The PDK used here is IHP SG13G2 with a modified .lib file: the timing, capacitance and power values were changed, while the .lef, .gds and wire RC files are unchanged. All results below are for the modified .lib, and differ from what the original PDK gives.

<file path="src/rtl/note_sequencer.sv">
// Steps a song's note table in an external synchronous ROM and holds each note for its beat count.
// Latency: a new note appears 2 cycles after its fetch starts; song_end is registered, 1 cycle after the END state.
// Backpressure: none; pause freezes the beat timer and start restarts playback from any state.
module note_sequencer #(
    parameter int NOTE_W         = 4,
    parameter int DUR_W          = 4,
    parameter int IDX_W          = 6,
    parameter int TICKS_PER_BEAT = 12500000
) (
    input  logic                      clk,
    input  logic                      reset,
    input  logic [1:0]                select,
    input  logic                      start,
    input  logic                      pause,
    output logic [IDX_W+1:0]          rom_addr,
    input  logic [NOTE_W+DUR_W-1:0]   rom_data,
    output logic [NOTE_W-1:0]         note,
    output logic                      playing,
    output logic                      song_end
);

    localparam int                TICK_W    = $clog2(TICKS_PER_BEAT);
    localparam logic [TICK_W-1:0] TICK_LAST = TICK_W'(TICKS_PER_BEAT - 1);
    localparam logic [TICK_W-1:0] TICK_ONE  = TICK_W'(1);
    localparam logic [IDX_W-1:0]  IDX_LAST  = '1;
    localparam logic [IDX_W-1:0]  IDX_ONE   = IDX_W'(1);
    localparam logic [DUR_W-1:0]  BEAT_ONE  = DUR_W'(1);

    typedef enum logic [2:0] {
        S_IDLE,
        S_FETCH,
        S_WAIT,
        S_PLAY,
        S_END
    } state_t;

    state_t              r_state;
    logic [1:0]          r_song;
    logic [IDX_W-1:0]    r_index;
    logic [TICK_W-1:0]   r_tick;
    logic [DUR_W-1:0]    r_beat;
    logic [NOTE_W-1:0]   r_note;
    logic                r_playing;
    logic                r_song_end;

    logic [NOTE_W-1:0]   w_rom_note;
    logic [DUR_W-1:0]    w_rom_dur;
    logic                w_beat_done;
    logic                w_note_done;

    assign w_rom_note  = rom_data[NOTE_W+DUR_W-1:DUR_W];
    assign w_rom_dur   = rom_data[DUR_W-1:0];
    assign w_beat_done = (r_tick == TICK_LAST);
    assign w_note_done = w_beat_done && (r_beat == BEAT_ONE);

    assign rom_addr = {r_song, r_index};
    assign note     = r_note;
    assign playing  = r_playing;
    assign song_end = r_song_end;

    // Playback FSM: start restarts from any state and suppresses the end pulse of an aborted song.
    always_ff @(posedge clk) begin
        if (reset) begin
            r_state    <= S_IDLE;
            r_song     <= 2'd0;
            r_index    <= '0;
            r_tick     <= '0;
            r_beat     <= '0;
            r_note     <= '0;
            r_playing  <= 1'b0;
            r_song_end <= 1'b0;
        end else begin
            r_song_end <= 1'b0;
            if (start) begin
                r_song  <= select;
                r_index <= '0;
                r_tick  <= '0;
                r_state <= S_FETCH;
            end else begin
                case (r_state)
                    S_IDLE: begin
                        r_state <= S_IDLE;
                    end
                    // Address is presented this cycle; ROM word arrives next cycle.
                    S_FETCH: begin
                        r_state <= S_WAIT;
                    end
                    // Previous note keeps sounding until the new word is decoded.
                    S_WAIT: begin
                        if (w_rom_dur == '0) begin
                            r_state <= S_END;
                        end else begin
                            r_note    <= w_rom_note;
                            r_beat    <= w_rom_dur;
                            r_tick    <= '0;
                            r_playing <= 1'b1;
                            r_state   <= S_PLAY;
                        end
                    end
                    S_PLAY: begin
                        if (!pause) begin
                            if (w_beat_done) begin
                                r_tick <= '0;
                                r_beat <= r_beat - BEAT_ONE;
                            end else begin
                                r_tick <= r_tick + TICK_ONE;
                            end
                            // A full table has no marker, so the last slot ends the song.
                            if (w_note_done) begin
                                if (r_index == IDX_LAST) begin
                                    r_state <= S_END;
                                end else begin
                                    r_index <= r_index + IDX_ONE;
                                    r_state <= S_FETCH;
                                end
                            end
                        end
                    end
                    S_END: begin
                        r_song_end <= 1'b1;
                        r_note     <= '0;
                        r_playing  <= 1'b0;
                        r_index    <= '0;
                        r_state    <= S_IDLE;
                    end
                    default: begin
                        r_state <= S_IDLE;
                    end
                endcase
            end
        end
    end

endmodule

</file>
<file path="config.mk">
export PLATFORM = ihp-sg13g2
export DESIGN_NAME = note_sequencer
export DESIGN_NICKNAME = d
export VERILOG_FILES = /design/src/rtl/note_sequencer.sv
export SDC_FILE = /design/constraint.sdc
export NUM_CORES = 1
export LEC_CHECK = 0
export BUFFER_PORTS_ARGS = -buffer_cell sg13g2_buf_2
export CAP_MARGIN = 0
export CORE_ASPECT_RATIO = 0.7
export CORE_MARGIN = 22
export CORE_UTILIZATION = 55
export CTS_BUF_LIST = sg13g2_buf_8
export DETAILED_ROUTE_END_ITERATION = 7
export GPL_TIMING_DRIVEN = 0
export LIB_FILES = /design/modified/sg13g2_stdcell_typ_1p20V_25C.lib
export PLACE_DENSITY = 0.76
export REMOVE_ABC_BUFFERS = 1
export SYNTH_ARGS = -nofsm -noshare
export SYNTH_HDL_FRONTEND = slang
export SYNTH_SLANG_ARGS = --single-unit
</file>
<file path="constraint.sdc">
create_clock -name clk -period 1.02 [get_ports clk]
set_input_delay 0.204 -clock clk [delete_from_list [all_inputs] [get_ports clk]]
set_output_delay 0.204 -clock clk [all_outputs]
set_load 0.005 [all_outputs]
</file>
<file path="ihp-sg13g2_excerpts/config.mk">
# From ihp-sg13g2/config.mk (excerpt)
# The design's config.mk overrides what is set with ?=.
export DONT_USE_CELLS += \
sg13g2_lgcp_1 \
sg13g2_sighold \
sg13g2_slgcp_1 \
sg13g2_dfrbp_2
export MIN_ROUTING_LAYER    ?= Metal2
export MAX_ROUTING_LAYER    ?= Metal5
</file>
<file path="ihp-sg13g2_excerpts/tech.lef">
# From ihp-sg13g2/lef/sg13g2_tech.lef (excerpt)
LAYER Metal2
  TYPE ROUTING ;
  DIRECTION VERTICAL ;
  PITCH 0.48 ;
  WIDTH 0.20 ;
END Metal2
LAYER Metal3
  TYPE ROUTING ;
  DIRECTION HORIZONTAL ;
  PITCH 0.42 ;
  WIDTH 0.20 ;
END Metal3
LAYER Metal4
  TYPE ROUTING ;
  DIRECTION VERTICAL ;
  PITCH 0.48 ;
  WIDTH 0.20 ;
END Metal4
LAYER Metal5
  TYPE ROUTING ;
  DIRECTION HORIZONTAL ;
  PITCH 0.42 ;
  WIDTH 0.20 ;
END Metal5
# From ihp-sg13g2/lef/sg13g2_stdcell.lef (excerpt)
SITE CoreSite
  CLASS CORE ;
  SIZE 0.48 BY 3.78 ;
END CoreSite
</file>
<file path="ihp-sg13g2_excerpts/setRC.tcl">
# From ihp-sg13g2/setRC.tcl (excerpt)
# kohm/um and pF/um, for estimates until the routed wires are extracted.
set_layer_rc -layer Metal2 -resistance 2.53519E-03 -capacitance 1.69121E-04
set_layer_rc -layer Metal3 -resistance 1.54329E-03 -capacitance 1.82832E-04
set_layer_rc -layer Metal4 -resistance 6.31424E-04 -capacitance 1.66454E-04
set_layer_rc -layer Metal5 -resistance 6.84051E-04 -capacitance 8.57431E-05
set_wire_rc -signal -resistance 2.07259E-03 -capacitance 1.73072E-04
set_wire_rc -clock -resistance 2.48603E-03 -capacitance 1.44812E-04
</file>
<file path="ihp-sg13g2_excerpts/modified/cells.lib">
/* modified .lib: these are not the original PDK's values */
/* Excerpt of the modified library that the flow read. Cells: for some kinds of gate, the type with
   the most instances after synthesis of the first run. Some cells of the worst setup path after
   layout of the first run are included. Some of that path's arcs have their delay table, with only
   the index points near the path's slews and loads. Of an arc's conditions, only those that set its
   delay on the path are kept. The other tables are samples, cut to their first index points.
   Everything else is left out. */
/* /design/modified/sg13g2_stdcell_typ_1p20V_25C.lib (modified) */
library (sg13g2_stdcell_typ_1p20V_25C) {
  delay_model : table_lookup;
  capacitive_load_unit (1,pf);
  leakage_power_unit : "1pW";
  time_unit : "1ns";
  voltage_unit : "1V";
  nom_voltage : 1.2;
  power_lut_template (POWER_7x7ds1) {
    variable_1 : input_transition_time;
    variable_2 : total_output_net_capacitance;
  }
  lu_table_template (TIMING_DELAY_7x7ds1) {
    variable_1 : input_net_transition;
    variable_2 : total_output_net_capacitance;
  }
  power_lut_template (passive_POWER_7x1ds1) {
    variable_1 : input_transition_time;
  }
  cell (sg13g2_a21o_1) {
    area : 12.7008;
    pin (X) {
      direction : "output";
      function : "((A1*A2)+B1)";
      max_capacitance : 0.3;
      timing () {
        related_pin : "A1";
        timing_sense : positive_unate;
        timing_type : combinational;
        when : "!B1";
        cell_rise (TIMING_DELAY_7x7ds1) {
          index_1 ("0.0186, 0.0966, 0.174");
          index_2 ("0.001, 0.0234");
          values ( \
            "0.051692, 0.0969344", \
            "0.0746515, 0.119974", \
            "0.0909229, 0.136964" \
          );
        }
      }
    }
    pin (A1) {
      direction : "input";
      capacitance : 0.00266323;
      rise_capacitance : 0.00265578;
      fall_capacitance : 0.00267069;
    }
    pin (A2) {
      direction : "input";
      capacitance : 0.00275119;
      rise_capacitance : 0.00279436;
      fall_capacitance : 0.00270801;
    }
    pin (B1) {
      direction : "input";
      capacitance : 0.002579;
      rise_capacitance : 0.00264204;
      fall_capacitance : 0.00251596;
    }
  }
  cell (sg13g2_a21oi_1) {
    area : 9.072;
    cell_leakage_power : 77.8444;
    pin (Y) {
      direction : "output";
      function : "!((A1*A2)+B1)";
      max_capacitance : 0.3;
      internal_power () {
        related_pin : "B1";
        rise_power (POWER_7x7ds1) {
          index_1 ("0.0186, 0.0966, 0.174");
          index_2 ("0.001, 0.0234");
          values ( \
            "0.0025355, 0.00304138", \
            "0.00246829, 0.00276001", \
            "0.0026424, 0.00267346" \
          );
        }
      }
    }
    pin (A1) {
      direction : "input";
      capacitance : 0.00295364;
      rise_capacitance : 0.0029262;
      fall_capacitance : 0.00298108;
    }
    pin (A2) {
      direction : "input";
      capacitance : 0.0029885;
      rise_capacitance : 0.0030339;
      fall_capacitance : 0.0029431;
    }
    pin (B1) {
      direction : "input";
      capacitance : 0.00282072;
      rise_capacitance : 0.00288982;
      fall_capacitance : 0.00275163;
    }
  }
  cell (sg13g2_and2_1) {
    area : 9.072;
    cell_leakage_power : 82.566;
    pin (X) {
      direction : "output";
      function : "(A*B)";
      max_capacitance : 0.3;
    }
    pin (A) {
      direction : "input";
      capacitance : 0.00244086;
      rise_capacitance : 0.0024426;
      fall_capacitance : 0.00243911;
    }
    pin (B) {
      direction : "input";
      capacitance : 0.00243468;
      rise_capacitance : 0.00248592;
      fall_capacitance : 0.00238343;
    }
  }
  cell (sg13g2_and4_2) {
    area : 16.3296;
    pin (X) {
      direction : "output";
      function : "(A*B*C*D)";
      max_capacitance : 0.6;
      timing () {
        related_pin : "B";
        timing_sense : positive_unate;
        timing_type : combinational;
        cell_rise (TIMING_DELAY_7x7ds1) {
          index_1 ("0.0186, 0.0966, 0.174");
          index_2 ("0.001, 0.0468, 0.078");
          values ( \
            "0.121561, 0.199181, 0.236075", \
            "0.145684, 0.223253, 0.260493", \
            "0.166184, 0.244631, 0.28195" \
          );
        }
      }
    }
    pin (A) {
      direction : "input";
      capacitance : 0.00227872;
      rise_capacitance : 0.00227035;
      fall_capacitance : 0.0022871;
    }
    pin (B) {
      direction : "input";
      capacitance : 0.00239288;
      rise_capacitance : 0.00243045;
      fall_capacitance : 0.00235531;
    }
    pin (C) {
      direction : "input";
      capacitance : 0.00239077;
      rise_capacitance : 0.00243724;
      fall_capacitance : 0.00234431;
    }
    pin (D) {
      direction : "input";
      capacitance : 0.00239722;
      rise_capacitance : 0.00245271;
      fall_capacitance : 0.00234172;
    }
  }
  cell (sg13g2_buf_1) {
    area : 7.2576;
    cell_leakage_power : 54.0553;
    pin (X) {
      direction : "output";
      function : "A";
      max_capacitance : 0.3;
    }
    pin (A) {
      direction : "input";
      capacitance : 0.00174281;
      rise_capacitance : 0.0017654;
      fall_capacitance : 0.00172022;
    }
  }
  cell (sg13g2_buf_8) {
    area : 23.5872;
    pin (X) {
      direction : "output";
      function : "A";
      max_capacitance : 2.4;
      timing () {
        related_pin : "A";
        timing_sense : positive_unate;
        timing_type : combinational;
        cell_rise (TIMING_DELAY_7x7ds1) {
          index_1 ("0.0966, 0.174");
          index_2 ("0.001, 0.1872");
          values ( \
            "0.0833739, 0.149249", \
            "0.105266, 0.172888" \
          );
        }
      }
    }
    pin (A) {
      direction : "input";
      capacitance : 0.00659565;
      rise_capacitance : 0.00670581;
      fall_capacitance : 0.00648549;
    }
  }
  cell (sg13g2_dfrbpq_1) {
    area : 48.9888;
    cell_leakage_power : 316.52;
    pin (Q) {
      direction : "output";
      function : "IQ";
      max_capacitance : 0.3;
    }
    pin (CLK) {
      direction : "input";
      capacitance : 0.00227114;
      rise_capacitance : 0.00243487;
      fall_capacitance : 0.00208012;
      internal_power () {
        rise_power (passive_POWER_7x1ds1) {
          index_1 ("0.0186, 0.0966, 0.174");
          values ( \
            "0.00938978, 0.00906142, 0.00908386" \
          );
        }
      }
    }
    pin (D) {
      direction : "input";
      capacitance : 0.00116409;
      rise_capacitance : 0.00115581;
      fall_capacitance : 0.00117237;
    }
    pin (RESET_B) {
      direction : "input";
      capacitance : 0.00417106;
      rise_capacitance : 0.0041792;
      fall_capacitance : 0.00416427;
    }
    ff (IQ,IQN) {
      clear : "RESET_B'";
      clocked_on : "CLK";
      next_state : "D";
    }
  }
  cell (sg13g2_dfrbpq_2) {
    area : 50.8032;
    pin (Q) {
      direction : "output";
      function : "IQ";
      max_capacitance : 0.6;
      timing () {
        related_pin : "CLK";
        timing_sense : non_unate;
        timing_type : rising_edge;
        cell_rise (TIMING_DELAY_7x7ds1) {
          index_1 ("0.0186, 0.0966");
          index_2 ("0.001, 0.0468, 0.078");
          values ( \
            "0.169154, 0.241637, 0.285632", \
            "0.207078, 0.279553, 0.323514" \
          );
        }
      }
    }
    pin (CLK) {
      direction : "input";
      capacitance : 0.00227883;
      rise_capacitance : 0.00244284;
      fall_capacitance : 0.00208748;
    }
    pin (D) {
      direction : "input";
      capacitance : 0.00116709;
      rise_capacitance : 0.00115893;
      fall_capacitance : 0.00117526;
    }
    pin (RESET_B) {
      direction : "input";
      capacitance : 0.00420719;
      rise_capacitance : 0.00421569;
      fall_capacitance : 0.00420011;
    }
    ff (IQ,IQN) {
      clear : "RESET_B'";
      clocked_on : "CLK";
      next_state : "D";
    }
  }
  cell (sg13g2_inv_1) {
    area : 5.4432;
    cell_leakage_power : 34.0217;
    pin (Y) {
      direction : "output";
      function : "!(A)";
      max_capacitance : 0.3;
      timing () {
        related_pin : "A";
        timing_sense : negative_unate;
        timing_type : combinational;
        cell_rise (TIMING_DELAY_7x7ds1) {
          index_1 ("0.0186, 0.0966, 0.174");
          index_2 ("0.001, 0.0234");
          values ( \
            "0.0158348, 0.0653706", \
            "0.0306717, 0.0980818", \
            "0.0380837, 0.123993" \
          );
        }
      }
    }
    pin (A) {
      direction : "input";
      capacitance : 0.00278143;
      rise_capacitance : 0.00283162;
      fall_capacitance : 0.00273124;
    }
  }
  cell (sg13g2_mux2_1) {
    area : 18.144;
    cell_leakage_power : 150.267;
    pin (X) {
      direction : "output";
      function : "(!S*A0)+(S*A1)";
      max_capacitance : 0.3;
      timing () {
        related_pin : "A0";
        timing_sense : positive_unate;
        timing_type : combinational;
        cell_rise (TIMING_DELAY_7x7ds1) {
          index_1 ("0.0186, 0.0966, 0.174");
          index_2 ("0.001, 0.0234, 0.039");
          values ( \
            "0.055989, 0.106037, 0.137495", \
            "0.081157, 0.13144, 0.162967", \
            "0.0982836, 0.1492, 0.180828" \
          );
        }
      }
    }
    pin (A0) {
      direction : "input";
      capacitance : 0.00239127;
      rise_capacitance : 0.00242779;
      fall_capacitance : 0.00235475;
    }
    pin (A1) {
      direction : "input";
      capacitance : 0.00248076;
      rise_capacitance : 0.00251713;
      fall_capacitance : 0.0024444;
    }
    pin (S) {
      direction : "input";
      capacitance : 0.00434327;
      rise_capacitance : 0.00438307;
      fall_capacitance : 0.00430347;
    }
  }
  cell (sg13g2_nand2_1) {
    area : 7.2576;
    cell_leakage_power : 43.8726;
    pin (Y) {
      direction : "output";
      function : "!(A*B)";
      max_capacitance : 0.3;
    }
    pin (A) {
      direction : "input";
      capacitance : 0.00256848;
      rise_capacitance : 0.0026056;
      fall_capacitance : 0.00253136;
    }
    pin (B) {
      direction : "input";
      capacitance : 0.00265053;
      rise_capacitance : 0.00275547;
      fall_capacitance : 0.00254558;
    }
  }
  cell (sg13g2_nand4_1) {
    area : 10.8864;
    pin (Y) {
      direction : "output";
      function : "!(A*B*C*D)";
      max_capacitance : 0.3;
      timing () {
        related_pin : "B";
        timing_sense : negative_unate;
        timing_type : combinational;
        cell_fall (TIMING_DELAY_7x7ds1) {
          index_1 ("0.0186, 0.0966");
          index_2 ("0.001, 0.0234, 0.039");
          values ( \
            "0.0420217, 0.147027, 0.219204", \
            "0.0572917, 0.165923, 0.238454" \
          );
        }
      }
    }
    pin (A) {
      direction : "input";
      capacitance : 0.00255522;
      rise_capacitance : 0.0025832;
      fall_capacitance : 0.00252723;
    }
    pin (B) {
      direction : "input";
      capacitance : 0.0026792;
      rise_capacitance : 0.00276521;
      fall_capacitance : 0.00259318;
    }
    pin (C) {
      direction : "input";
      capacitance : 0.00269587;
      rise_capacitance : 0.00279319;
      fall_capacitance : 0.00259855;
    }
    pin (D) {
      direction : "input";
      capacitance : 0.00266941;
      rise_capacitance : 0.00277793;
      fall_capacitance : 0.0025609;
    }
  }
  cell (sg13g2_nor2_1) {
    area : 7.2576;
    cell_leakage_power : 63.0219;
    pin (Y) {
      direction : "output";
      function : "!(A+B)";
      max_capacitance : 0.3;
      internal_power () {
        related_pin : "B";
        rise_power (POWER_7x7ds1) {
          index_1 ("0.0186, 0.0966");
          index_2 ("0.001, 0.0234");
          values ( \
            "0.0027482, 0.00326222", \
            "0.00264557, 0.00295059" \
          );
        }
      }
    }
    pin (A) {
      direction : "input";
      capacitance : 0.00319271;
      rise_capacitance : 0.00316279;
      fall_capacitance : 0.00322264;
    }
    pin (B) {
      direction : "input";
      capacitance : 0.00306501;
      rise_capacitance : 0.00314241;
      fall_capacitance : 0.00298761;
    }
  }
  cell (sg13g2_nor4_2) {
    area : 21.7728;
    pin (Y) {
      direction : "output";
      function : "!(A+B+C+D)";
      max_capacitance : 0.6;
      timing () {
        related_pin : "D";
        timing_sense : negative_unate;
        timing_type : combinational;
        cell_rise (TIMING_DELAY_7x7ds1) {
          index_1 ("0.0186, 0.0966, 0.174");
          index_2 ("0.001, 0.0468");
          values ( \
            "0.0361142, 0.19715", \
            "0.0501916, 0.212008", \
            "0.0605578, 0.227845" \
          );
        }
      }
    }
    pin (A) {
      direction : "input";
      capacitance : 0.00604682;
      rise_capacitance : 0.00597697;
      fall_capacitance : 0.00611667;
    }
    pin (B) {
      direction : "input";
      capacitance : 0.00600302;
      rise_capacitance : 0.0059848;
      fall_capacitance : 0.00602122;
    }
    pin (C) {
      direction : "input";
      capacitance : 0.00595566;
      rise_capacitance : 0.00598516;
      fall_capacitance : 0.00592617;
    }
    pin (D) {
      direction : "input";
      capacitance : 0.00581067;
      rise_capacitance : 0.00600461;
      fall_capacitance : 0.00561672;
    }
  }
  cell (sg13g2_o21ai_1) {
    area : 9.072;
    cell_leakage_power : 48.1232;
    pin (Y) {
      direction : "output";
      function : "!((A1+A2)*B1)";
      max_capacitance : 0.3;
      timing () {
        related_pin : "B1";
        timing_sense : negative_unate;
        timing_type : combinational;
        when : "(!A1 * A2)";
        cell_rise (TIMING_DELAY_7x7ds1) {
          index_1 ("0.0186, 0.0966");
          index_2 ("0.001, 0.0234, 0.039");
          values ( \
            "0.0154647, 0.0612792, 0.0921291", \
            "0.0294953, 0.086881, 0.118402" \
          );
        }
      }
    }
    pin (A1) {
      direction : "input";
      capacitance : 0.00279839;
      rise_capacitance : 0.00287527;
      fall_capacitance : 0.0027215;
    }
    pin (A2) {
      direction : "input";
      capacitance : 0.0027727;
      rise_capacitance : 0.00292786;
      fall_capacitance : 0.00261754;
    }
    pin (B1) {
      direction : "input";
      capacitance : 0.00266399;
      rise_capacitance : 0.00273868;
      fall_capacitance : 0.0025893;
    }
  }
  cell (sg13g2_or2_1) {
    area : 9.072;
    cell_leakage_power : 49.4048;
    pin (X) {
      direction : "output";
      function : "(A+B)";
      max_capacitance : 0.3;
      timing () {
        related_pin : "A";
        timing_sense : positive_unate;
        timing_type : combinational;
        cell_rise (TIMING_DELAY_7x7ds1) {
          index_1 ("0.0186, 0.0966");
          index_2 ("0.001, 0.0234");
          values ( \
            "0.0450934, 0.0978728", \
            "0.0748243, 0.128022" \
          );
        }
      }
    }
    pin (A) {
      direction : "input";
      capacitance : 0.00219719;
      rise_capacitance : 0.00218878;
      fall_capacitance : 0.00220559;
    }
    pin (B) {
      direction : "input";
      capacitance : 0.00204444;
      rise_capacitance : 0.00209057;
      fall_capacitance : 0.00199829;
    }
  }
  cell (sg13g2_tiehi) {
    area : 7.2576;
    cell_leakage_power : 25.5491;
    pin (L_HI) {
      direction : "output";
      function : "1";
    }
  }
  cell (sg13g2_xnor2_1) {
    area : 14.5152;
    cell_leakage_power : 103.227;
    pin (Y) {
      direction : "output";
      function : "!(A^B)";
      max_capacitance : 0.3;
      timing () {
        related_pin : "A";
        timing_sense : non_unate;
        timing_type : combinational;
        cell_rise (TIMING_DELAY_7x7ds1) {
          index_1 ("0.0186, 0.0966");
          index_2 ("0.001, 0.0234");
          values ( \
            "0.0484125, 0.165909", \
            "0.0729246, 0.194539" \
          );
        }
      }
    }
    pin (A) {
      direction : "input";
      capacitance : 0.00444121;
      rise_capacitance : 0.00446743;
      fall_capacitance : 0.00441499;
    }
    pin (B) {
      direction : "input";
      capacitance : 0.00401976;
      rise_capacitance : 0.00403659;
      fall_capacitance : 0.00400294;
    }
  }
}
</file>
(results with the modified .lib)
### Word level (Yosys, flattened, before mapping)

Index checks and enable logic that the tools add are counted.

| storage, ports and cells | value |
|---|---|
| output and inout bits | 14 |
| bits in registers | 45 |
| bits of input ports | 14 |
| word-level logic and storage cells | 62 |

| cells by class | value |
|---|---|
| mux-type cells | 23 |
| add/sub/neg operators | 3 |
| bitwise gates (word level) | 1 |
| eq/ne operators | 14 |
| reductions and logical operators | 12 |

Operators by type and width:

| kind | number |
|---|---|
| $mux 24 | 3 |
| $pmux 24 s2 | 1 |
| $add 24x1->24 const B | 1 |
| $eq 24x24->1 const B | 1 |
| $mux 6 | 3 |
| $mux 4 | 4 |
| $pmux 4 s2 | 2 |
| $mux 3 | 4 |
| $pmux 6 s2 | 1 |
| $ne 2x2->1 const B | 5 |
| $pmux 3 s3 | 1 |
| $add 6x1->6 const B | 1 |
| $eq 3x2->1 const B | 2 |
| $eq 6x6->1 const B | 1 |
| $ne 3x3->1 const B | 2 |
| $reduce_and 3->1 | 2 |
| $reduce_bool 2->1 | 3 |
| $reduce_and 5->1 | 1 |
| $eq 4x1->1 const B | 1 |
| $logic_not 4->1 | 1 |
| $reduce_and 2->1 | 2 |
| $reduce_and 4->1 | 1 |
| $sub 4x1->4 const B | 1 |
| $eq 3x1->1 const B | 1 |
| 6 further kinds | 8 |

### Longest topological paths before layout

Gate-level depths: netlist of the first run.

| logic depth | value |
|---|---|
| word-level depth | 6 |
| gate-level depth with buffers | 8 |

### Least setup slack after synthesis of the first run

No wires, ideal clock.

| timing path | value |
|---|---|
| kind | register to register |
| start point | reg r_tick[0] |
| end point | reg r_index[4] |
| stages on the path, launching flop included | 7 |
| data required time | 0.905 ns |
| path slack | 0.101 ns |
| data arrival time | 0.805 ns |
| clock period less this slack | 0.919 ns |
| path through | dfrbpq_1 -> and4_2 -> nand4_1 -> nor4_2 -> nand4_1 -> o21ai_1 -> a21o_1 |

| on the way | value |
|---|---|
| cells in the longest elaborated chain, start to end | 4 |

RTL lines:

| what | RTL line | text |
|---|---|---|
| start: declaration | 40 | `logic [TICK_W-1:0] r_tick;` |
| start signal: assignment | 106 | `r_tick <= r_tick + TICK_ONE;` |
| $eq 24x24->1 | 53 | `assign w_beat_done = (r_tick == TICK_LAST);` |
| $logic_and 1x1->1 | 54 | `assign w_note_done = w_beat_done && (r_beat == BEAT_ONE);` |
| $ne 2x2->1 (no source line) | - |  |
| $reduce_and 4->1 (no source line) | - |  |
| end signal: assignment | 113 | `r_index <= r_index + IDX_ONE;` |
| end: declaration | 39 | `logic [IDX_W-1:0] r_index;` |

Every way passes these cells.
A chain may end at the register's enable or synchronous reset.

### Worst setup path after layout of the first run

| timing path | value |
|---|---|
| start point | reg r_tick[1] |
| end point | reg r_index[4] |

The elaborated chain is that of the path after synthesis.

### Cells and area after synthesis of the first run, for the excerpt's cell types

Instances and area:

| cell | number | area (um^2) |
|---|---|---|
| dfrbpq_1 | 45 | 2204.5 |
| nor2_1 | 42 | 304.8 |
| nand2_1 | 26 | 188.7 |
| a21oi_1 | 22 | 199.6 |
| o21ai_1 | 19 | 172.4 |
| nand4_1 | 14 | 152.4 |
| inv_1 | 13 | 70.8 |
| xnor2_1 | 9 | 130.6 |
| buf_1 | 9 | 65.3 |
| a21o_1 | 6 | 76.2 |
| and2_1 | 6 | 54.4 |
| or2_1 | 5 | 45.4 |
| nor4_2 | 2 | 43.5 |
| and4_2 | 2 | 32.7 |
| buf_8 | 1 | 23.6 |
| mux2_1 | 1 | 18.1 |
| tiehi | 1 | 7.3 |
| types not in the excerpt (16) | 77 | 832.7 |
| all cells | 300 | 4623.0 |

### Worst setup path after layout of the first run, arc by arc

With extracted wires. A load is pins plus wire; the timer also models wire resistance, so a delay can differ from the table's value at that load.

| start of the path | value |
|---|---|
| kind | register to register |
| clock arrival at the launching flip-flop | 0.1392 ns |

Arcs:

| cell | pins | edge in and out | input wire delay (ns) | input slew (ns) | load (pF) | cell delay (ns) |
|---|---|---|---|---|---|---|
| dfrbpq_2 | CLK to Q | rise to rise | 0.0000 | 0.0228 | 0.0179 | 0.1979 |
| and4_2 | B to X | rise to rise | 0.0001 | 0.0494 | 0.0208 | 0.1643 |
| nand4_1 | C to Y | rise to fall | 0.0005 | 0.0583 | 0.0105 | 0.0994 |
| buf_1 | A to X | fall to fall | 0.0001 | 0.0925 | 0.0062 | 0.0863 |
| nor4_2 | D to Y | fall to rise | 0.0000 | 0.0272 | 0.0163 | 0.0913 |
| buf_8 | A to X | rise to rise | 0.0003 | 0.1121 | 0.0366 | 0.1002 |
| nand4_1 | B to Y | rise to fall | 0.0004 | 0.0307 | 0.0044 | 0.0607 |
| o21ai_1 | B1 to Y | fall to rise | 0.0000 | 0.0563 | 0.0062 | 0.0340 |
| a21o_1 | A1 to X | rise to rise | 0.0001 | 0.0562 | 0.0039 | 0.0686 |

| end of the path | value |
|---|---|
| data arrival time | 1.0437 ns |
| data required time | 1.0447 ns |
| path slack | 0.0010 ns |

(results with the modified .lib)
==> qor.json, run 1 <==
{
  "status": {"value": "complete, no violations"},
  "timing.critical_path.required": {"value": 1.04, "unit": "ns"},
  "power.static_leakage": {"value": 94.3, "unit": "nW"},
  "period_needed": {"value": 1.02, "unit": "ns"},
  "num_ports": {"value": 28},
  "antenna_found_initial": {"value": 0},
  "yosys_warnings": {"value": 1},
  "clock_buffers_created_by_tritoncts": {"value": 9},
  "final.period_utilization": {"value": 0.999},
  "coreArea": {"value": 8270, "unit": "um2"},
  "setup_violations": {"value": 0},
  "finalMaxSlewViolations": {"value": 0},
  "fillCellCount": {"value": 408},
  "cts.clk_slew.worst_paths": {"value": 0.02, "unit": "ns"},
  "grt_usage": {"value": 0.0639},
  "grt_pass1_wl": {"value": 13500, "unit": "um"},
  "tritoncts": {"value": "built"},
  "globalRoute.totalOverflow": {"value": 0},
  "worstPathMaxFanout": {"value": 8},
  "final-instance-count-excl-fill": {"value": 397},
  "detail_route.iter0.violations": {"value": 118},
  "first_global_vias": {"value": 2300},
  "drt-wirelength-per-cell": {"value": 21.7, "unit": "um"},
  "power": {"value": 3.30, "unit": "mW"},
  "dr.pass1.iters": {"value": 4},
  "worst_ir_drop_vdd": {"value": 8.14, "unit": "mV"},
  "netlist_top_cells_area": {"value": "dfrbpq_1 48%, nor2_1 6.6%, a21oi_1 4.3%"},
  "hpwl": {"value": 6420, "unit": "um"},
  "number_of_sinks_driven_by_the_clock_tree": {"value": 45},
  "achievable-frequency": {"value": 0.981, "unit": "GHz"},
  "fanout_violations": {"value": 0},
  "routabilityCongestion": {"value": 0.495},
  "final_core_utilization": {"value": 0.675},
  "count_of_h_tree_levels_built_during_cts": {"value": 3},
  "multi_input_area": {"value": 2270, "unit": "um2"},
  "dieArea": {"value": 18500, "unit": "um2"},
  "via_count": {"value": 2301},
  "post-synth-top-area-fraction": {"value": 0.477},
  "postSynthCellCount": {"value": 300},
  "fp-row-count": {"value": 20},
  "antenna_nets_post_route": {"value": 0},
  "floorplan.initialDensity": {"value": 0.559},
  "yosysUniqueCellTypes": {"value": 33},
  "worst_setup_path_start_kind": {"value": "flop"},
  "hold_viol_final": {"value": 0},
  "worst_skew_pair.late_latency": {"value": 0.14, "unit": "ns"},
  "post-synth-top-area-cell": {"value": "dfrbpq_1"},
  "worstSetupPathType": {"value": "reg -> reg"},
  "routed_via_density": {"value": 5.80},
  "flow.area_growth_from_synthesis": {"value": 20.8, "unit": "%"},
  "antenna_diode_count": {"value": 0},
  "cts.path.max_buffers": {"value": 2},
  "ctsRootBufferMaster": {"value": "buf_8"},
  "worst_hold_check_path_type": {"value": "in -> reg"},
  "place.detailed.instances": {"value": 367},
  "seqCellArea": {"value": 2220, "unit": "um2"},
  "fin_worst_skew": {"value": 0.00300, "unit": "ns"},
  "wirelength": {"value": 8630, "unit": "um"},
  "slew_headroom": {"value": 0.917},
  "grt_max_degree": {"value": 9},
  "synth_sequential_area_ratio": {"value": 0.477},
  "final_nets": {"value": 410},
  "power_per_cell_area": {"value": 591, "unit": "nW/um2"},
  "remaining_drc_errors": {"value": 0},
  "holdWs": {"value": 0.160, "unit": "ns"},
  "cap_violations": {"value": 0},
  "synth.ff_latch_count": {"value": 45},
  "timing.critical_path.arrival": {"value": 1.04, "unit": "ns"},
  "synthesis.area": {"value": 4620, "unit": "um2"},
  "taps_inserted": {"value": 0},
  "worst_slew_pin_slew": {"value": 0.209, "unit": "ns"},
  "synth.avg_cell_area": {"value": 15.4, "unit": "um2"},
  "die_y": {"value": 121, "unit": "um"},
  "grt_setup_unrepaired": {"value": "true"},
  "timing.critical_path.to_type": {"value": "flop"},
  "post_route_cells_drive_above_1_share": {"value": 0.151},
  "die_x": {"value": 154, "unit": "um"},
  "port_buffer_count": {"value": 27}
}
layer usage:
| layer | global-route usage | vias to the layer above | wire, um |
|---|---|---|---|
| Metal4 | 0 | 0 | 202 |
| Metal1 | - | 1222 | - |
| Metal3 | 0.105 | 43 | 3880 |
| Metal2 | 0.158 | 1036 | 4560 |
| Metal5 | 0 | - | 0 |
through the flow:
stage | instance area (um2) | setup TNS (ns) | setup slack [ns]
floorplan | 4840 | 0 | 0.0900
global placement | 5080 | -1.11 | -0.0815
detailed placement | 5140 | -3.10 | -0.245
CTS | 5480 | 0 | 0.000352
global route | 5590 | -0.462 | -0.0582
finish | 5590 | 0 | 0.00103
timing repair:
action                                 CTS  global route
hold buffers                             0             0
setup endpoints to repair               22            23
resized for setup                        9            11
pin swaps                                7             7
endpoints found under the hold margin    0             0
setup buffers                            9             9
where the power goes:
part | internal (mW) | total (mW) | switching (mW)
Combinational | 0.0517 | 0.135 | 0.0835
Clock | 0.711 | 1.11 | 0.396
Sequential | 2.05 | 2.06 | 0.00765
Total | 2.81 | 3.30 | 0.488
kinds of logic after synthesis:
kind of cell / count (synthesis) / share of synthesized area
AO/OA/AOI/OAI: 51 / 0.107
multiplexers: 1 / 0.00392
XOR/XNOR: 18 / 0.0565
AND/OR/NAND/NOR: 159 / 0.316
buffers and inverters: 25 / 0.0385
other: 1 / 0.00157
flip-flops: 45 / 0.477
path summary, 6_finish.rpt:
kind                                        startpoint                       to  slack [ns]  depth (start not counted)
worst max-delay path            r_tick[1]$_SDFFE_PP0P_  r_index[4]$_SDFFE_PP0P_       0.001                          8
worst min-delay path                             reset     note[2]$_SDFFE_PP0P_        0.16                          2
worst max register to register  r_tick[1]$_SDFFE_PP0P_  r_index[4]$_SDFFE_PP0P_       0.001                          8
worst min register to register    note[2]$_SDFFE_PP0P_     note[2]$_SDFFE_PP0P_        0.25                          2
registers in the layout (all words and copies together) (netlist names):
| name | count |
|---|---|
| note | 4 |
| playing | 1 |
| r_beat | 4 |
| r_index | 6 |
| r_song | 2 |
| r_state | 3 |
| r_tick | 24 |
| song_end | 1 |
cells in the final DEF (no fill, tap or decap), drive strengths merged, types with 8 or more instances in the layout:
| master | count |
|---|---|
| xnor2 | 9 |
| a21oi | 22 |
| tiehi | 45 |
| nand3 | 14 |
| inv | 16 |
| nor4 | 8 |
| nor3 | 14 |
| nand4 | 14 |
| xor2 | 9 |
| buf | 62 |
| nor2 | 44 |
| o21ai | 19 |
| dfrbpq | 45 |
| nand2 | 26 |
synthesized netlist by cell type:
master	number
dfrbpq_1	45
nor2_1	42
nand2_1	26
a21oi_1	22
o21ai_1	19
nand3_1	14
nand4_1	14
nor3_1	14
inv_1	13
buf_1	9
xnor2_1	9
xor2_1	9
nand2b_1	7
a21o_1	6
and2_1	6
nor4_1	6
and3_1	5
nor2b_1	5
or2_1	5
a22oi_1	3
and4_1	3
nand3b_1	3
and4_2	2
buf_2	2
nor2_2	2
nor4_2	2
a221oi_1	1
buf_8	1
mux2_1	1
or3_1	1
or3_2	1
or4_1	1
tiehi	1
worst max-delay path, stage by stage, from the launching register on:
cell and delay, ns:
dfrbpq_2 0.20, and4_2 0.16, nand4_1 0.10, buf_1 0.09, nor4_2 0.09, buf_8 0.10
nand4_1 0.06, o21ai_1 0.03, a21o_1 0.07
area by class of cell:
type | count | area share
inverter | 13 | 0.0127
timing repair buffer | 53 | 0.0844
clock inverter | 3 | 0.00292
multi-input combinational | 229 | 0.406
sequential | 45 | 0.397
tie | 45 | 0.0585
clock buffer | 9 | 0.0380
No activity file was read; power rests on OpenSTA's default activity.
==> run 2, diff against run 1 <==
--- a/config.mk
+++ b/config.mk
@@ -14,7 +14,7 @@
 export DETAILED_ROUTE_END_ITERATION = 7
 export GPL_TIMING_DRIVEN = 0
 export LIB_FILES = /design/modified/sg13g2_stdcell_typ_1p20V_25C.lib
-export PLACE_DENSITY = 0.76
+export PLACE_DENSITY_LB_ADDON = 0.1
 export REMOVE_ABC_BUFFERS = 1
 export SYNTH_ARGS = -nofsm -noshare
 export SYNTH_HDL_FRONTEND = slang
(results with the modified .lib)
==> qor.json, run 2 (synthesis gave the netlist of run 1 again) <==
{
  "status": {"value": "finished, violations left"},
  "worst_slew_pin_slew": {"value": 0.211, "unit": "ns"},
  "final.period_utilization": {"value": 1.01},
  "routabilityCongestion": {"value": 0.481},
  "ctsRootBufferMaster": {"value": "buf_8"},
  "cts.path.max_buffers": {"value": 2},
  "worst_ir_drop_vdd": {"value": 4.44, "unit": "mV"},
  "drt-wirelength-per-cell": {"value": 21.0, "unit": "um"},
  "die_y": {"value": 121, "unit": "um"},
  "drt-metal2-wl": {"value": 4130, "unit": "um"},
  "globalRoute.totalOverflow": {"value": 0},
  "first_global_vias": {"value": 2290},
  "postCtsHoldBufs": {"value": 0},
  "worstSetupPathType": {"value": "reg -> reg"},
  "worst_path_dominant_cell_family": {"value": "simple AND/OR/NAND/NOR gates"},
  "achievable-frequency": {"value": 0.970, "unit": "GHz"},
  "floorplan.initialDensity": {"value": 0.559},
  "hold_path_depth": {"value": 2},
  "fin_worst_skew": {"value": 0.00386, "unit": "ns"},
  "worst_skew_pair.late_latency": {"value": 0.14, "unit": "ns"},
  "ff2ff_path_depth": {"value": 8},
  "finalMaxSlewViolations": {"value": 0},
  "port_buffer_count": {"value": 27},
  "period_needed": {"value": 1.03, "unit": "ns"},
  "layout.cells.most_common": {"value": "tiehi"},
  "worst_r2r_endpoint": {"value": "r_beat[0]$_SDFFE_PP0P_"},
  "grt_pass1_wl": {"value": 13300, "unit": "um"},
  "power": {"value": 3.30, "unit": "mW"},
  "rr_startpoint": {"value": "r_tick[1]$_SDFFE_PP0P_"},
  "crit_path_max_incr_delay": {"value": 0.20, "unit": "ns"},
  "antenna_diode_count": {"value": 0},
  "cts.clk_slew.worst_paths": {"value": 0.02, "unit": "ns"},
  "final_area": {"value": 5570, "unit": "um2"},
  "timing.critical_path.to_type": {"value": "flop"},
  "cap_violations": {"value": 0},
  "setup_violations": {"value": 2},
  "worst_hold_check_path_type": {"value": "in -> reg"},
  "grt_usage": {"value": 0.0634},
  "detail_route.iter0.violations": {"value": 136},
  "count_of_h_tree_levels_built_during_cts": {"value": 3},
  "coreArea": {"value": 8270, "unit": "um2"},
  "largest_reg_flops": {"value": 24},
  "slew_headroom": {"value": 0.916},
  "antenna_nets_post_route": {"value": 0},
  "via_count": {"value": 2269},
  "final_nets": {"value": 407},
  "failed_checks": {"value": "negative setup slack"},
  "remaining_drc_errors": {"value": 0},
  "fanout_violations": {"value": 0},
  "reg_top3": {"value": "r_tick x24, r_index x6"},
  "die_x": {"value": 154, "unit": "um"},
  "final_core_utilization": {"value": 0.673},
  "flow.area_growth_from_synthesis": {"value": 20.4, "unit": "%"},
  "master_of_the_slowest_instance_on_the_critical_path": {"value": "dfrbpq_2"},
  "post_dp_area": {"value": 5140, "unit": "um2"},
  "finalWorstSetupSlack": {"value": -0.0113, "unit": "ns"},
  "clock_buffers_created_by_tritoncts": {"value": 9},
  "timing.critical_path.arrival": {"value": 1.06, "unit": "ns"},
  "wirelength": {"value": 8260, "unit": "um"},
  "num_ports": {"value": 28},
  "number_of_sinks_driven_by_the_clock_tree": {"value": 45},
  "worstHoldEndpoint": {"value": "note[2]$_SDFFE_PP0P_"},
  "taps_inserted": {"value": 0},
  "dr_wl_metal3": {"value": 3910, "unit": "um"},
  "grt_setup_unrepaired": {"value": "true"},
  "antenna_found_initial": {"value": 0},
  "routed_via_density": {"value": 5.76},
  "critical_path.cell_chain": {"value": "and4_2 > nand4_1 > buf_2 > nor4_2 > o21ai_1 > buf_1 > a22oi_1 > nor2_1"},
  "power_per_cell_area": {"value": 592, "unit": "nW/um2"},
  "power.static_leakage": {"value": 93.6, "unit": "nW"},
  "regMostFlops": {"value": "r_tick"},
  "source_of_the_worst_hold_timing_path": {"value": "reset"},
  "post_route_cells_drive_above_1_share": {"value": 0.150},
  "worst-path-buf-inv": {"value": 2},
  "wl_metal4": {"value": 213, "unit": "um"},
  "layout.cells.most_common_list": {"value": "45 x tiehi, 42 x nor2_1, 37 x dfrbpq_1, 29 x buf_2, 26 x nand2_1"},
  "worstPathMaxFanout": {"value": 4},
  "hpwl": {"value": 6240, "unit": "um"},
  "timing.critical_path.required": {"value": 1.05, "unit": "ns"},
  "reg2reg_setup_slack": {"value": -0.01, "unit": "ns"},
  "worst_setup_path_start_kind": {"value": "flop"},
  "fp-row-count": {"value": 20},
  "dr.pass1.iters": {"value": 4},
  "tritoncts": {"value": "built"},
  "hold_viol_final": {"value": 0},
  "grt_max_degree": {"value": 9},
  "dieArea": {"value": 18500, "unit": "um2"}
}
[run 2: worst max-delay path by stage]
stage	slack [ns]	to	from	cells past startpoint
global placement	-0.09	r_tick[10]$_SDFFE_PP0P_	r_state[0]$_SDFFE_PP0P_	5
detailed placement	-0.20	r_tick[10]$_SDFFE_PP0P_	r_tick[0]$_SDFFE_PP0P_	7
CTS	0.003	r_beat[1]$_SDFFE_PP0P_	r_tick[3]$_SDFFE_PP0P_	7
finish	-0.01	r_beat[0]$_SDFFE_PP0P_	r_tick[1]$_SDFFE_PP0P_	8
floorplan	0.09	r_tick[19]$_SDFFE_PP0P_	r_state[0]$_SDFFE_PP0P_	5
global route	-0.06	r_tick[13]$_SDFFE_PP0P_	r_tick[2]$_SDFFE_PP0P_	7
[run 2: cell type report]
type,instances,area [um2]
clock buffer,9,212
multi-input combinational,229,2260
clock inverter,3,16.3
sequential,45,2220
tie,45,327
inverter,13,70.8
timing repair buffer,50,464
fill,427,2710
[run 2: metal layers]
layer / GRT usage / part of all wire / vias up
Metal1: - / - / 1222
Metal2: 0.151 / 0.50 / 1001
Metal3: 0.107 / 0.47 / 46
Metal4: 0.000775 / 0.026 / 0
Metal5: 0 / 0 / -
[run 2: what timing repair did]
action                                  CTS  global route
endpoints found under the setup margin   23            18
hold endpoints to repair                  0             0
pin swaps                                 4            13
gates resized for setup                  12             7
setup buffers                             5            10
[run 2: metrics by stage]
stage | TNS [ns] | worst slack (ns) | cells | hold slack, ns
floorplan | 0 | 0.0900 | 332 | 0.241
global placement | -1.54 | -0.0893 | 359 | 0.243
detailed placement | -2.87 | -0.195 | 367 | 0.245
CTS | 0 | 0.00263 | 384 | 0.148
global route | -0.384 | -0.0616 | 394 | 0.142
finish | -0.0195 | -0.0113 | 394 | 0.156
[run 2: power breakdown]
group | switching (mW) | total [mW] | internal, mW
logic | 0.0799 | 0.130 | 0.0503
registers | 0.00765 | 2.06 | 2.05
clock network | 0.400 | 1.11 | 0.711
==> run 3, diff against run 2 <==
--- a/config.mk
+++ b/config.mk
@@ -10,7 +10,7 @@
 export CORE_ASPECT_RATIO = 0.7
 export CORE_MARGIN = 22
 export CORE_UTILIZATION = 55
-export CTS_BUF_LIST = sg13g2_buf_8
+export CTS_BUF_LIST = sg13g2_buf_4
 export DETAILED_ROUTE_END_ITERATION = 7
 export GPL_TIMING_DRIVEN = 0
 export LIB_FILES = /design/modified/sg13g2_stdcell_typ_1p20V_25C.lib
(results with the modified .lib)
==> qor.json, run 3 (synthesis gave the netlist of run 1 again) <==
{
  "remaining_drc_errors": {"value": 0},
  "cts.path.max_buffers": {"value": 2},
  "post_dp_area": {"value": 5140, "unit": "um2"},
  "final.period_utilization": {"value": 1.01},
  "power.static_leakage": {"value": 92.3, "unit": "nW"},
  "final-instance-count-excl-fill": {"value": 399},
  "sum_neg_setup_slack": {"value": -0.0142, "unit": "ns"},
  "worst_r2r_endpoint": {"value": "r_beat[1]$_SDFFE_PP0P_"},
  "dieArea": {"value": 18500, "unit": "um2"},
  "layout.cells.most_common_list": {"value": "45 x tiehi, 41 x nor2_1, 36 x dfrbpq_1, 32 x buf_2, 26 x nand2_1"},
  "hpwl": {"value": 6240, "unit": "um"},
  "period_needed": {"value": 1.03, "unit": "ns"},
  "timing.critical_path.arrival": {"value": 1.11, "unit": "ns"},
  "routabilityCongestion": {"value": 0.481},
  "worst_ir_drop_vdd": {"value": 5.39, "unit": "mV"},
  "cts.clk_slew.worst_paths": {"value": 0.04, "unit": "ns"},
  "drt-wirelength-per-cell": {"value": 21.1, "unit": "um"},
  "antenna_found_initial": {"value": 0},
  "rr_startpoint": {"value": "r_tick[1]$_SDFFE_PP0P_"},
  "grt_max_degree": {"value": 9},
  "final_area": {"value": 5540, "unit": "um2"},
  "layout.cells.most_common": {"value": "tiehi"},
  "worst_setup_path_start_kind": {"value": "flop"},
  "globalRoute.totalOverflow": {"value": 0},
  "worst_slew_pin_slew": {"value": 0.199, "unit": "ns"},
  "wirelength": {"value": 8420, "unit": "um"},
  "ctsRootBufferMaster": {"value": "buf_4"},
  "master_of_the_slowest_instance_on_the_critical_path": {"value": "dfrbpq_2"},
  "critical_path.cell_chain": {"value": "and4_2 > nand4_1 > buf_2 > buf_2 > or3_2 > o21ai_1 > a21o_1 > o21ai_1"},
  "final_core_utilization": {"value": 0.670},
  "pre_cts_ws": {"value": -0.195, "unit": "ns"},
  "grt_setup_unrepaired": {"value": "true"},
  "die_x": {"value": 154, "unit": "um"},
  "cap_violations": {"value": 0},
  "postCtsHoldBufs": {"value": 0},
  "routed_via_density": {"value": 5.82},
  "port_buffer_count": {"value": 27},
  "grt_pass1_wl": {"value": 13400, "unit": "um"},
  "slew_headroom": {"value": 0.921},
  "die_y": {"value": 121, "unit": "um"},
  "timing.critical_path.to_type": {"value": "flop"},
  "timing.critical_path.required": {"value": 1.10, "unit": "ns"},
  "source_of_the_worst_hold_timing_path": {"value": "reset"},
  "worst-path-buf-inv": {"value": 2},
  "worstHoldEndpoint": {"value": "note[2]$_SDFFE_PP0P_"},
  "regMostFlops": {"value": "r_tick"},
  "number_of_sinks_driven_by_the_clock_tree": {"value": 45},
  "worst_skew_pair.late_latency": {"value": 0.20, "unit": "ns"},
  "taps_inserted": {"value": 0},
  "via_count": {"value": 2323},
  "fin_worst_skew": {"value": 0.00879, "unit": "ns"},
  "fp-row-count": {"value": 20},
  "num_ports": {"value": 28},
  "count_of_h_tree_levels_built_during_cts": {"value": 3},
  "fanout_violations": {"value": 0},
  "hold_path_depth": {"value": 2},
  "reg2reg_setup_slack": {"value": -0.007, "unit": "ns"},
  "power": {"value": 2.91, "unit": "mW"},
  "status": {"value": "finished, violations left"},
  "floorplan.initialDensity": {"value": 0.559},
  "holdWs": {"value": 0.0982, "unit": "ns"},
  "tritoncts": {"value": "built"},
  "finalWorstSetupSlack": {"value": -0.00688, "unit": "ns"},
  "worst_hold_check_path_type": {"value": "in -> reg"},
  "hold_viol_final": {"value": 0},
  "finalMaxSlewViolations": {"value": 0},
  "reg_top3": {"value": "r_tick x24, r_index x6"},
  "coreArea": {"value": 8270, "unit": "um2"},
  "final_nets": {"value": 412},
  "achievable-frequency": {"value": 0.974, "unit": "GHz"},
  "setup_violations": {"value": 3},
  "power_per_cell_area": {"value": 524, "unit": "nW/um2"},
  "antenna_diode_count": {"value": 0},
  "crit_path_max_incr_delay": {"value": 0.20, "unit": "ns"},
  "first_global_vias": {"value": 2306},
  "grt_usage": {"value": 0.0639},
  "ff2ff_path_depth": {"value": 8},
  "flow.area_growth_from_synthesis": {"value": 19.9, "unit": "%"},
  "antenna_nets_post_route": {"value": 0},
  "failed_checks": {"value": "negative setup slack"},
  "worst_path_dominant_cell_family": {"value": "simple AND/OR/NAND/NOR gates"},
  "dr.pass1.iters": {"value": 4},
  "post_route_cells_drive_above_1_share": {"value": 0.163},
  "worstSetupPathType": {"value": "reg -> reg"},
  "place.detailed.instances": {"value": 367},
  "largest_reg_flops": {"value": 24},
  "detail_route.iter0.violations": {"value": 93},
  "worstPathMaxFanout": {"value": 4},
  "clock_buffers_created_by_tritoncts": {"value": 9}
}
## run 3: cell count changes in the layout (fill, tap and decap cells not counted), sizes merged
cell,previous run,this run
buf,59,64
## run 3: where the power goes
part	total, mW	switching, mW	internal, mW
Clock	0.722	0.361	0.361
Sequential	2.05	0.00768	2.04
Combinational	0.133	0.0815	0.0519
Total	2.91	0.451	2.46
## run 3: worst max-delay path by stage
stage | from | endpoint | slack [ns] | cells after the start
final | r_tick[1]$_SDFFE_PP0P_ | r_beat[1]$_SDFFE_PP0P_ | -0.007 | 8
after global routing | r_tick[1]$_SDFFE_PP0P_ | r_tick[17]$_SDFFE_PP0P_ | -0.07 | 9
after CTS | r_tick[12]$_SDFFE_PP0P_ | r_index[4]$_SDFFE_PP0P_ | 0.004 | 7
after detailed placement | r_tick[0]$_SDFFE_PP0P_ | r_tick[10]$_SDFFE_PP0P_ | -0.20 | 7
after global placement | r_state[0]$_SDFFE_PP0P_ | r_tick[10]$_SDFFE_PP0P_ | -0.09 | 5
after floorplan | r_state[0]$_SDFFE_PP0P_ | r_tick[19]$_SDFFE_PP0P_ | 0.09 | 5
## run 3: routing by layer
layer	part of all wire	vias to the layer above	global-route usage	wire, um
Metal1	-	1231	-	-
Metal2	0.50	1037	0.148	4210
Metal3	0.47	51	0.112	3960
Metal4	0.027	4	0	228
Metal5	0.0029	-	0	24
## run 3: area by class of cell
class	count	area, um2
Sequential cell	45	2220
Clock buffer	9	131
Multi-Input combinational cell	229	2270
Tie cell	45	327
Fill cell	438	2730
Clock inverter	3	16.3
Timing Repair Buffer	55	506
Inverter	13	70.8
## run 3: worst reg2reg max path, stage by stage, from the launching register on
cell	delay [ns]
dfrbpq_2	0.20
and4_2	0.16
nand4_1	0.09
buf_2	0.09
buf_2	0.07
or3_2	0.16
o21ai_1	0.06
a21o_1	0.07
o21ai_1	0.02
## run 3: repair_timing
| item | in CTS | in global routing |
|---|---|---|
| endpoints found under the setup margin | 23 | 24 |
| setup buffers | 10 | 11 |
| gates resized for setup | 13 | 12 |
| pin swaps | 7 | 24 |
